**src/rtl/nes_joypad_port.sv**
```systemverilog
// NES controller port: latch/shift serial reader with turbo A/B
// and optional SOCD cleaning of opposing directions.
module nes_joypad_port #(
    parameter int TURBO_DIV  = 715909,
    parameter bit SOCD_CLEAN = 1'b1
) (
    input  logic        clk,
    input  logic        reset,
    input  logic [11:0] btns,
    input  logic        turbo_en,
    input  logic        strobe,
    input  logic        joy_clk,
    output logic        data_out,
    output logic        turbo_phase,
    output logic [3:0]  read_cnt
);

    localparam int TW = $clog2(TURBO_DIV);
    localparam logic [TW-1:0] TLAST = TW'(TURBO_DIV - 1);

    logic [TW-1:0] tcnt;
    logic [7:0]    eff;
    logic [7:0]    sreg;
    logic          jc_q;
    logic          jc_fall;
    logic          turbo_idle;

    assign turbo_idle = ~turbo_en | (btns[9:8] == 2'b00);
    assign jc_fall    = jc_q & ~joy_clk;
    assign data_out   = sreg[0];

    // Effective pad byte: raw buttons, turbo injection, then SOCD cleaning
    always_comb begin
        eff = btns[7:0];
        if (turbo_en) begin
            eff[0] = eff[0] | (btns[8] & turbo_phase);
            eff[1] = eff[1] | (btns[9] & turbo_phase);
        end
        if (SOCD_CLEAN) begin
            if (eff[4] & eff[5]) begin
                eff[4] = 1'b0;
                eff[5] = 1'b0;
            end
            if (eff[6] & eff[7]) begin
                eff[6] = 1'b0;
                eff[7] = 1'b0;
            end
        end
    end

    // Turbo square wave; idles high so a fresh press fires at once
    always_ff @(posedge clk) begin
        if (reset) begin
            tcnt        <= '0;
            turbo_phase <= 1'b1;
        end else if (turbo_idle) begin
            tcnt        <= '0;
            turbo_phase <= 1'b1;
        end else if (tcnt == TLAST) begin
            tcnt        <= '0;
            turbo_phase <= ~turbo_phase;
        end else begin
            tcnt <= tcnt + 1'b1;
        end
    end

    // Register joy_clk for falling-edge detection
    always_ff @(posedge clk) begin
        if (reset) begin
            jc_q <= 1'b0;
        end else begin
            jc_q <= joy_clk;
        end
    end

    // Latch while strobe is high, otherwise shift on joy_clk falls
    always_ff @(posedge clk) begin
        if (reset) begin
            sreg     <= 8'h00;
            read_cnt <= 4'd0;
        end else if (strobe) begin
            sreg     <= eff;
            read_cnt <= 4'd0;
        end else if (jc_fall) begin
            sreg <= {1'b1, sreg[7:1]};
            if (read_cnt != 4'd8) begin
                read_cnt <= read_cnt + 4'd1;
            end
        end
    end

endmodule
```
**config.mk**
```make
export PLATFORM = ihp-sg13g2
export DESIGN_NAME = nes_joypad_port
export DESIGN_NICKNAME = d
export VERILOG_FILES = /design/src/rtl/nes_joypad_port.sv
export SDC_FILE = /design/constraint.sdc
export NUM_CORES = 1
export LEC_CHECK = 0
export ABC_AREA = 1
export BUFFER_PORTS_ARGS = -buffer_cell sg13g2_buf_4
export CAP_MARGIN = 15
export CELL_PAD_IN_SITES_DETAIL_PLACEMENT = 0
export CELL_PAD_IN_SITES_GLOBAL_PLACEMENT = 2
export CORE_ASPECT_RATIO = 1.2
export CORE_UTILIZATION = 33
export DETAILED_ROUTE_END_ITERATION = 8
export GPL_TIMING_DRIVEN = 1
export PLACE_DENSITY = 0.78
export SETUP_SLACK_MARGIN = 0.02
export SLEW_MARGIN = 5
export SYNTH_ARGS = -nofsm -noshare
export SYNTH_HDL_FRONTEND = slang
export SYNTH_SLANG_ARGS = --single-unit
```
**constraint.sdc**
```tcl
create_clock -name clk -period 1.4 [get_ports clk]
set_input_delay 0.28 -clock clk [delete_from_list [all_inputs] [get_ports clk]]
set_output_delay 0.28 -clock clk [all_outputs]
set_load 0.02 [all_outputs]
```
---- Word level (Yosys, flattened, before mapping) ----
Index checks and enable logic that the tools add are counted.
cells by class
  $add $sub $neg .......................... 2
  multipliers ............................. 0
  div/mod/pow operators ................... 0
  $lt $le $gt $ge ......................... 0
  equality and inequality tests ........... 2
  shift-type cells ........................ 0
  multiplexer cells ....................... 5
  bitwise gates (word level) .............. 11
  reductions and logical operators ........ 6
operator list
  cell                                           count
  adder 20 x 1 -> 20 bit, second input constant  1
  == test 20 bit, second input constant          1
  2-to-1 mux 8 bit                               2
  2-to-1 mux 2 bit                               3
  AND 1 bit                                      5
  adder 4 x 1 -> 4 bit, second input constant    1
  inequality test 4 bit, second input constant   1
  OR reduction 2 bit                             2
  NOT 1 bit                                      3
  OR 1 bit                                       3
  OR reduction 3 bit                             1
  logical NOT 2 bit                              1
  AND reduction 2 bit                            1
  nonzero test 2 bit                             1
word-level totals
  flip-flop bits (word level) ............. 34
  bits in latches ......................... 0
  bits in writable memories ............... 0
  memory bits (read-only) ................. 0
  input bits .............................. 17
  output and inout bits ................... 6
  logic and storage cells ................. 31
  memories kept ........................... 0

---- Logic depth before layout (Yosys ltp) ----
Gate-level depths: netlist of run 1.
  depth after elaboration ................. 4
  mapped depth ............................ 11

---- Least setup slack after synthesis of run 1 ----
OpenSTA, ideal clock, no wires.
  path type ............................... flip-flop to flip-flop
  start ................................... register tcnt[0]
  end ..................................... register tcnt[19]
  library setup time ...................... 0.119 ns
  arrival time ............................ 1.406 ns
  data required time ...................... 1.281 ns
  path slack .............................. -0.125 ns
  cell stages (with the launch flop) ...... 12
  path buffers ............................ 0
  path through ............................ dfrbpq_1 -> nand2_2 -> nor3_2 -> nand4_1 -> nor3_2 -> nand3_1 -> nor3_2 -> nand3_1 -> nor3_2 -> nand2_2 -> nand2_2 -> nor2b_2
on the way
  longest elaborated chain between the ends .. 2
ends and longest elaborated chain
  item                                                                            line  text
  start: declaration                                                              21    logic [TW-1:0] tcnt;
  start signal: assignment                                                        63    tcnt <= tcnt + 1'b1;
  parallel branches: the longest is 2 deep, another holds adder 20 x 1 -> 20 bit  -
Parallel ways; which one is timed is not known.
A chain may end at the register's enable or synchronous reset.

---- Worst setup path after layout of run 1 ----
  start ................................... register tcnt[1]
  end ..................................... register tcnt[19]
Same word-level chain as after synthesis.

==> impl_metrics.tcl, run 1 <==
set metrics [dict create \
    max-clock-path-buffers 2 \
    setup_slack_ns -0.0422 \
    muxShareOfSynthArea_pct 0 \
    area_growth_syn_to_layout_pct 30.6 \
    p_comb_share_pct 4.6 \
    p_seq_share_pct 69.2 \
    cts.root.buffer_cell "sg13g2_buf_4" \
    design.die.area_um2 16900 \
    largest_family_of_logic_cells_by_synthesized_area "simple AND/OR/NAND/NOR gates" \
    synth_xor_area_share_pct 0.490 \
    cts_made_buffers 9 \
    routed_via_count 1364 \
    whs_endpoint "sreg[2]$_SDFFE_PP0P_" \
    cts-htree-levels 3 \
    fanout_violations 0 \
    final_cell_mix "sg13g2_inv_1, sg13g2_tiehi, sg13g2_dfrbpq_1" \
    fraction_of_layout_cells_with_a_size_suffix_above_1_pct 17.7 \
    fillers 576 \
    critical_path.reg2reg.endpoint "tcnt[19]$_SDFF_PP0_" \
    grt.total_usage_pct 4.30 \
    crit_chain "nand2_2, nor3_2, nand4_1, nor3_2, nand3_1, nor3_2, nand3_1, nor3_2, nand2_2, nand2_2, nor2b_2" \
    hp-start "reset" \
    detail_route.vias_per_cell 4.84 \
    dp_hpwl_mm 3.70 \
    netlist_area_um2 2960 \
    utilization_after_layout_pct 44.1 \
    cap_violations 0 \
    hold_viol 0 \
    pin_count 23 \
    detail-route-antenna-nets 0 \
    setup-tns-final_ns -0.0422 \
    total_power_after_layout_mw 1.93 \
    power.switching_mw 0.301 \
    switching_share_pct 15.6 \
    cp_top_family "simple AND/OR/NAND/NOR gates" \
    drc 0 \
    chipHeight_um 139 \
    routed_wirelength_mm 4.71 \
    detailedRoute.firstPassIterationCount 4 \
    power_leakage_nw 314 \
    outcome "finished with violations" \
    start_util_pct 33.8 \
    slew_viol_final 0 \
    worst_clock_skew_ns 0.00550 \
    numPortBuffers 20 \
    critical-path-top-cell-by-count "sg13g2_nor3_2" \
    synth.ff_latch_count 34 \
    endpoint_arrival_time_on_the_critical_path_ns 1.55 \
    antenna_found_initial 0 \
    worstHoldPathType "input port to register" \
    irDropWorstVdd_uv 2920 \
    start_kind "register" \
    first_pass_grt_wire_length_mm 7.88 \
    worst_r2r_path_depth 11 \
    path_clk_slew_ns 0.04 \
    tritoncts "done" \
    synth_cell_type_count 23 \
    post_synth_inst_count 191 \
    delay_contributed_by_the_slowest_stage_of_the_critical_path_ns 0.19 \
    yosys_warnings 1 \
    final_min_period_over_clock_period_pct 103 \
    route.detailed.wl_per_inst_um 16.7 \
    worst_path_max_delay_cell "sg13g2_dfrbpq_2" \
    path_depth 11 \
    num_rows 27 \
    core_region_area_um2 8770 \
    grt.overflow.total 0 \
    grt_setup_unrepaired "yes" \
    endpoint_kind "register" \
    setup_viol 1 \
    ys_seq_area_share_pct 56.2 \
    power_report.internal_total_mw 1.63 \
    crit_required_ns 1.51 \
    slew-limit-headroom_pct 91.9 \
    synthSimpleGateAreaFrac_pct 28.3 \
    num_antenna_cells 0 \
    failing_checks "negative setup slack" \
    achievable-frequency_mhz 693 \
    critPathMaxFanout 4 \
    synthesis.area_per_instance_um2 15.5 \
    tap-cell-count 0 \
    cts_hold_buf 0 \
    drt_iter0_drc 56 \
    worstHoldPathCells 2 \
    largest_net_degree_at_the_start_of_global_routing 9 \
    worstReg2RegStart "tcnt[1]$_SDFF_PP0_" \
    crit_buf_inv 0 \
    synth-compound-area-share_pct 8.26 \
    dieWidth_um 122 \
    fin_crit_ns 1.44 \
    fin_nets 294 \
    clk_latency_ns 0.23 \
    critical_path_class "register to register" \
    r2r_slack_ns -0.04 \
    worst_slew_pin_slew_ns 0.202 \
    power_density_nw_per_um2 498 \
    share_clk_of_total_power_pct 26.2 \
    routabilityCongestion 0.436 \
    tritoncts_num_sinks 34 \
    number_of_global_route_vias_before_repair 1436 \
]
## timing repair
item | CTS | global route
pin swaps | 0 | 2
endpoints found under the setup margin | 3 | 17
setup buffers | 4 | 1
gates resized for setup | 2 | 7
## power groups by stage
stage | sequential, mW | clock [mW] | combinational (mW)
floorplan | 1.35 | 0 | 0.0453
global placement | 1.35 | 0 | 0.0886
detailed placement | 1.35 | 0 | 0.0881
CTS | 1.33 | 0.533 | 0.0883
global route | 1.33 | 0.583 | 0.101
finish | 1.33 | 0.504 | 0.0886
## routing by layer
metal / GRT usage [%] / vias up / part of all wire, % / routed length [µm]
Metal5: 0 / - / 0 / 0
Metal2: 10.4 / 560 / 55 / 2580
Metal4: 0 / 0 / 0.87 / 41
Metal3: 7.12 / 6 / 44 / 2090
Metal1: - / 798 / - / -
## area by class of cell
type                            count  area [µm²]  share of cell area (%)
Clock buffer                       10         138                    3.56
Inverter                           31         174                    4.50
Tie cell                           34         247                    6.38
Clock inverter                      6        32.7                   0.844
Timing Repair Buffer               45         483                    12.5
Multi-Input combinational cell    122        1120                    29.0
Sequential cell                    34        1670                    43.2
## through the flow
stage / instances / hold slack, ns / setup slack (ns) / area (µm²)
after floorplan: 224 / 0.247 / -0.118 / 3200
after global placement: 261 / 0.298 / -0.0731 / 3630
after detailed placement: 261 / 0.298 / -0.0978 / 3630
after CTS: 281 / 0.193 / -0.0990 / 3830
after global routing: 282 / 0.171 / -0.199 / 3870
final: 282 / 0.198 / -0.0422 / 3870
## flip-flops by register name (all words and copies together) (netlist names)
register / flops
turbo_phase: 1
read_cnt: 4
jc_q: 1
sreg: 8
tcnt: 20
## worst max-delay path by stage
stage	from	end	slack, ns
CTS	tcnt[1]$_SDFF_PP0_	tcnt[19]$_SDFF_PP0_	-0.1
global placement	tcnt[3]$_SDFF_PP0_	tcnt[19]$_SDFF_PP0_	-0.07
floorplan	tcnt[1]$_SDFF_PP0_	tcnt[19]$_SDFF_PP0_	-0.12
detailed placement	tcnt[3]$_SDFF_PP0_	tcnt[19]$_SDFF_PP0_	-0.1
global route	tcnt[0]$_SDFF_PP0_	tcnt[19]$_SDFF_PP0_	-0.20
finish	tcnt[1]$_SDFF_PP0_	tcnt[19]$_SDFF_PP0_	-0.04
## cells by family (layout without fill, tap and decap cells)
| kind of cell | after synthesis | count (layout) |
|---|---|---|
| buf+inv | 34 | 92 |
| simple gates | 96 | 96 |
| flops | 34 | 34 |
| compound gates | 25 | 25 |
| other cells | 1 | 34 |
| xor+xnor | 1 | 1 |
## Yosys cell counts
library cell,count,area [µm²]
sg13g2_dfrbpq_1,34,1670
sg13g2_nor2_1,31,225
sg13g2_inv_1,30,163
sg13g2_nor3_1,22,200
sg13g2_nand2_1,14,102
sg13g2_a21oi_1,11,99.8
sg13g2_nand3_1,9,81.6
sg13g2_o21ai_1,7,63.5
sg13g2_nor2b_1,6,54.4
sg13g2_a22oi_1,5,54.2
sg13g2_nor3_2,4,65.3
sg13g2_buf_1,3,21.8
sg13g2_nand2_2,3,32.7
sg13g2_nand4_1,2,21.8
sg13g2_nor4_1,2,21.8
sg13g2_a21o_1,1,12.7
sg13g2_a221oi_1,1,14.5
sg13g2_inv_2,1,7.26
sg13g2_nand2b_1,1,9.07
sg13g2_nand3b_1,1,12.7
sg13g2_nor2b_2,1,12.7
sg13g2_tiehi,1,7.26
sg13g2_xnor2_1,1,14.5
Power figures use the tool's default switching activity.
==> run 2: changes to the inputs <==
- ABC_AREA: 1 -> not set
- CORE_UTILIZATION: 33 -> 36
- PLACE_DENSITY: 0.78 -> 0.8
==> impl_metrics.tcl, run 2 <==
set metrics [dict create \
    numPortBuffers 20 \
    antenna_found_initial 0 \
    routed_via_count 1445 \
    irDropWorstVdd_uv 4870 \
    drt_iter0_drc 70 \
    tritoncts_num_sinks 34 \
    detailedRoute.firstPassIterationCount 4 \
    chipHeight_um 140 \
    start_util_pct 37.4 \
    crit_start "tcnt[15]$_SDFF_PP0_" \
    delay_contributed_by_the_slowest_stage_of_the_critical_path_ns 0.24 \
    switching_share_pct 15.5 \
    yosysMostFrequentCell "sg13g2_dfrbpq_1" \
    utilization_after_layout_pct 45.8 \
    synth_cell_type_count 26 \
    slew_viol_final 0 \
    share_clk_of_total_power_pct 25.6 \
    netlist_area_um2 3330 \
    yosys-top-cells-count "sg13g2_dfrbpq_1, sg13g2_nor3_1, sg13g2_xnor2_1" \
    final.hold.worst_slack_ns 0.215 \
    worst_path_max_delay_cell "sg13g2_dfrbpq_1" \
    hold_viol 0 \
    top_register "tcnt" \
    final_cell_mix "sg13g2_dfrbpq_1, sg13g2_tiehi, sg13g2_nor3_1" \
    grt_setup_unrepaired "no" \
    critPathMaxFanout 5 \
    dpl_cell_area_um2 3920 \
    p_seq_share_pct 69.4 \
    pin_count 23 \
    crit_chain "and3_1, nand4_1, nor4_2, buf_2, buf_1, nor3_1" \
    drc 0 \
    outcome "completed" \
    setup-tns-final_ns 0 \
    setup_viol 0 \
    muxShareOfSynthArea_pct 5.55 \
    dp_hpwl_mm 4.05 \
    post-route-cell-area_um2 4080 \
    setup_slack_ns 0.144 \
    fraction_of_layout_cells_with_a_size_suffix_above_1_pct 15.3 \
    synth_xor_area_share_pct 8.27 \
    worstHoldPathType "input port to register" \
    netlist.area_leader.share_pct 50.0 \
    fanout_violations 0 \
    number_of_global_route_vias_before_repair 1522 \
    endpoint_kind "register" \
    route.detailed.wl_per_inst_um 19.9 \
    detail-route-antenna-nets 0 \
    clk_latency_ns 0.22 \
    fillers 563 \
    total_power_after_layout_mw 1.92 \
    final_min_period_over_clock_period_pct 89.7 \
    start_kind "register" \
    postCtsSetupBuffers 0 \
    path_clk_slew_ns 0.04 \
    place_inst 253 \
    biggest_area_contributors_in_the_synthesized_netlist "sg13g2_dfrbpq_1, sg13g2_nor3_1, sg13g2_xnor2_1" \
    crit_required_ns 1.50 \
    cts-htree-levels 3 \
    grt.total_usage_pct 4.60 \
    cap_violations 0 \
    achievable-frequency_mhz 796 \
    synthSimpleGateAreaFrac_pct 28.3 \
    largest_register_ffs 20 \
    max-clock-path-buffers 2 \
    power_density_nw_per_um2 470 \
    critical_path_class "register to register" \
    dieWidth_um 123 \
    power.switching_mw 0.297 \
    registers_with_the_highest_flip_flop_counts "tcnt x20, sreg x8, read_cnt x4" \
    synth.ff_latch_count 34 \
    largest_net_degree_at_the_start_of_global_routing 9 \
    endpoint_arrival_time_on_the_critical_path_ns 1.36 \
    routed_wirelength_mm 5.34 \
    power_report.internal_total_mw 1.62 \
    design.die.area_um2 17200 \
    regArea_um2 1670 \
    synth-main-ff-cell "sg13g2_dfrbpq_1" \
    worst_slew_pin_slew_ns 0.384 \
    worst_clock_skew_ns 0.00463 \
    grt.overflow.total 0 \
    power_leakage_nw 313 \
    post_synth_inst_count 188 \
    ys_seq_area_share_pct 50.0 \
    final_cell_count_no_fill 268 \
    num_rows 27 \
    p_comb_share_pct 5.0 \
    worst_slack_after_detailed_placement_ns 0.111 \
    fin_crit_ns 1.26 \
    slew-limit-headroom_pct 84.7 \
    tap-cell-count 0 \
    cts.root.buffer_cell "sg13g2_buf_4" \
    synth-compound-area-share_pct 2.99 \
    core_region_area_um2 8920 \
    first_pass_grt_wire_length_mm 8.98 \
    hp-start "joy_clk" \
    cts_made_buffers 9 \
    tritoncts "done" \
    multi_input_area_um2 1500 \
    largest_family_of_logic_cells_by_synthesized_area "simple AND/OR/NAND/NOR gates" \
    num_antenna_cells 0 \
    worstReg2RegStart "tcnt[15]$_SDFF_PP0_" \
    yosysTopAreaCell "sg13g2_dfrbpq_1" \
    synthesis.area_per_instance_um2 17.7 \
    area_growth_syn_to_layout_pct 22.5 \
    yosys_warnings 1 \
    fin_nets 281 \
    detail_route.vias_per_cell 5.39 \
    routabilityCongestion 0.502 \
]
-- run 2: changes by cell type in the layout (fill, tap and decap cells not counted), moves of 9 or more --
cell	before	now
sg13g2_inv_1	34	16
sg13g2_nor3_1	21	30
sg13g2_nor2_1	30	10
sg13g2_xnor2_1	1	11
-- run 2: final cells by class --
cell class	instances	share of cell area [%]
tie cells	34	6.04
multi-input cells	134	36.8
repair buffers	41	11.0
clock inverters	6	0.800
flip-flops and latches	34	40.8
clock buffers	9	3.20
inverters	10	1.33
-- run 2: logic make-up after synthesis --
logic type	count (synthesis)
compound gates	11
xor+xnor	19
buf+inv	19
flops	34
mux	10
other cells	1
simple gates	94
-- run 2: worst paths after layout --
path	endpoint	slack, ns	cells past startpoint
max	tcnt[2]$_SDFF_PP0_	0.14	6
min	jc_q$_SDFF_PP0_	0.21	2
max reg2reg	tcnt[2]$_SDFF_PP0_	0.14	6
min reg2reg	tcnt[17]$_SDFF_PP0_	0.33	2
-- run 2: power groups by stage --
stage | Combinational (mW) | Sequential [mW] | Clock (mW)
after floorplan | 0.0509 | 1.35 | 0
after global placement | 0.0950 | 1.35 | 0
after detailed placement | 0.0954 | 1.35 | 0
after CTS | 0.0959 | 1.33 | 0.506
after global routing | 0.108 | 1.33 | 0.549
final | 0.0959 | 1.33 | 0.491
-- run 2: critical path: cells and delay by family (launching register included) --
kind          cells  cell delay (ns)
buf+inv           2             0.27
simple gates      4             0.64
flops             1             0.24
-- run 2: timing repair --
action                                  in CTS  in global routing
endpoints found under the setup margin       0                  4
hold buffers                                 0                  0
gates resized for setup                      0                  0
-- run 2: per-layer routing --
| layer | wire length, µm | share of wire, % | up-vias | GRT usage [%] |
|---|---|---|---|---|
| Metal1 | - | - | 820 | - |
| Metal2 | 2990 | 56 | 621 | 12.1 |
| Metal3 | 2340 | 44 | 4 | 6.98 |
| Metal4 | 10 | 0.19 | 0 | 0 |
| Metal5 | 0 | 0 | - | 0 |
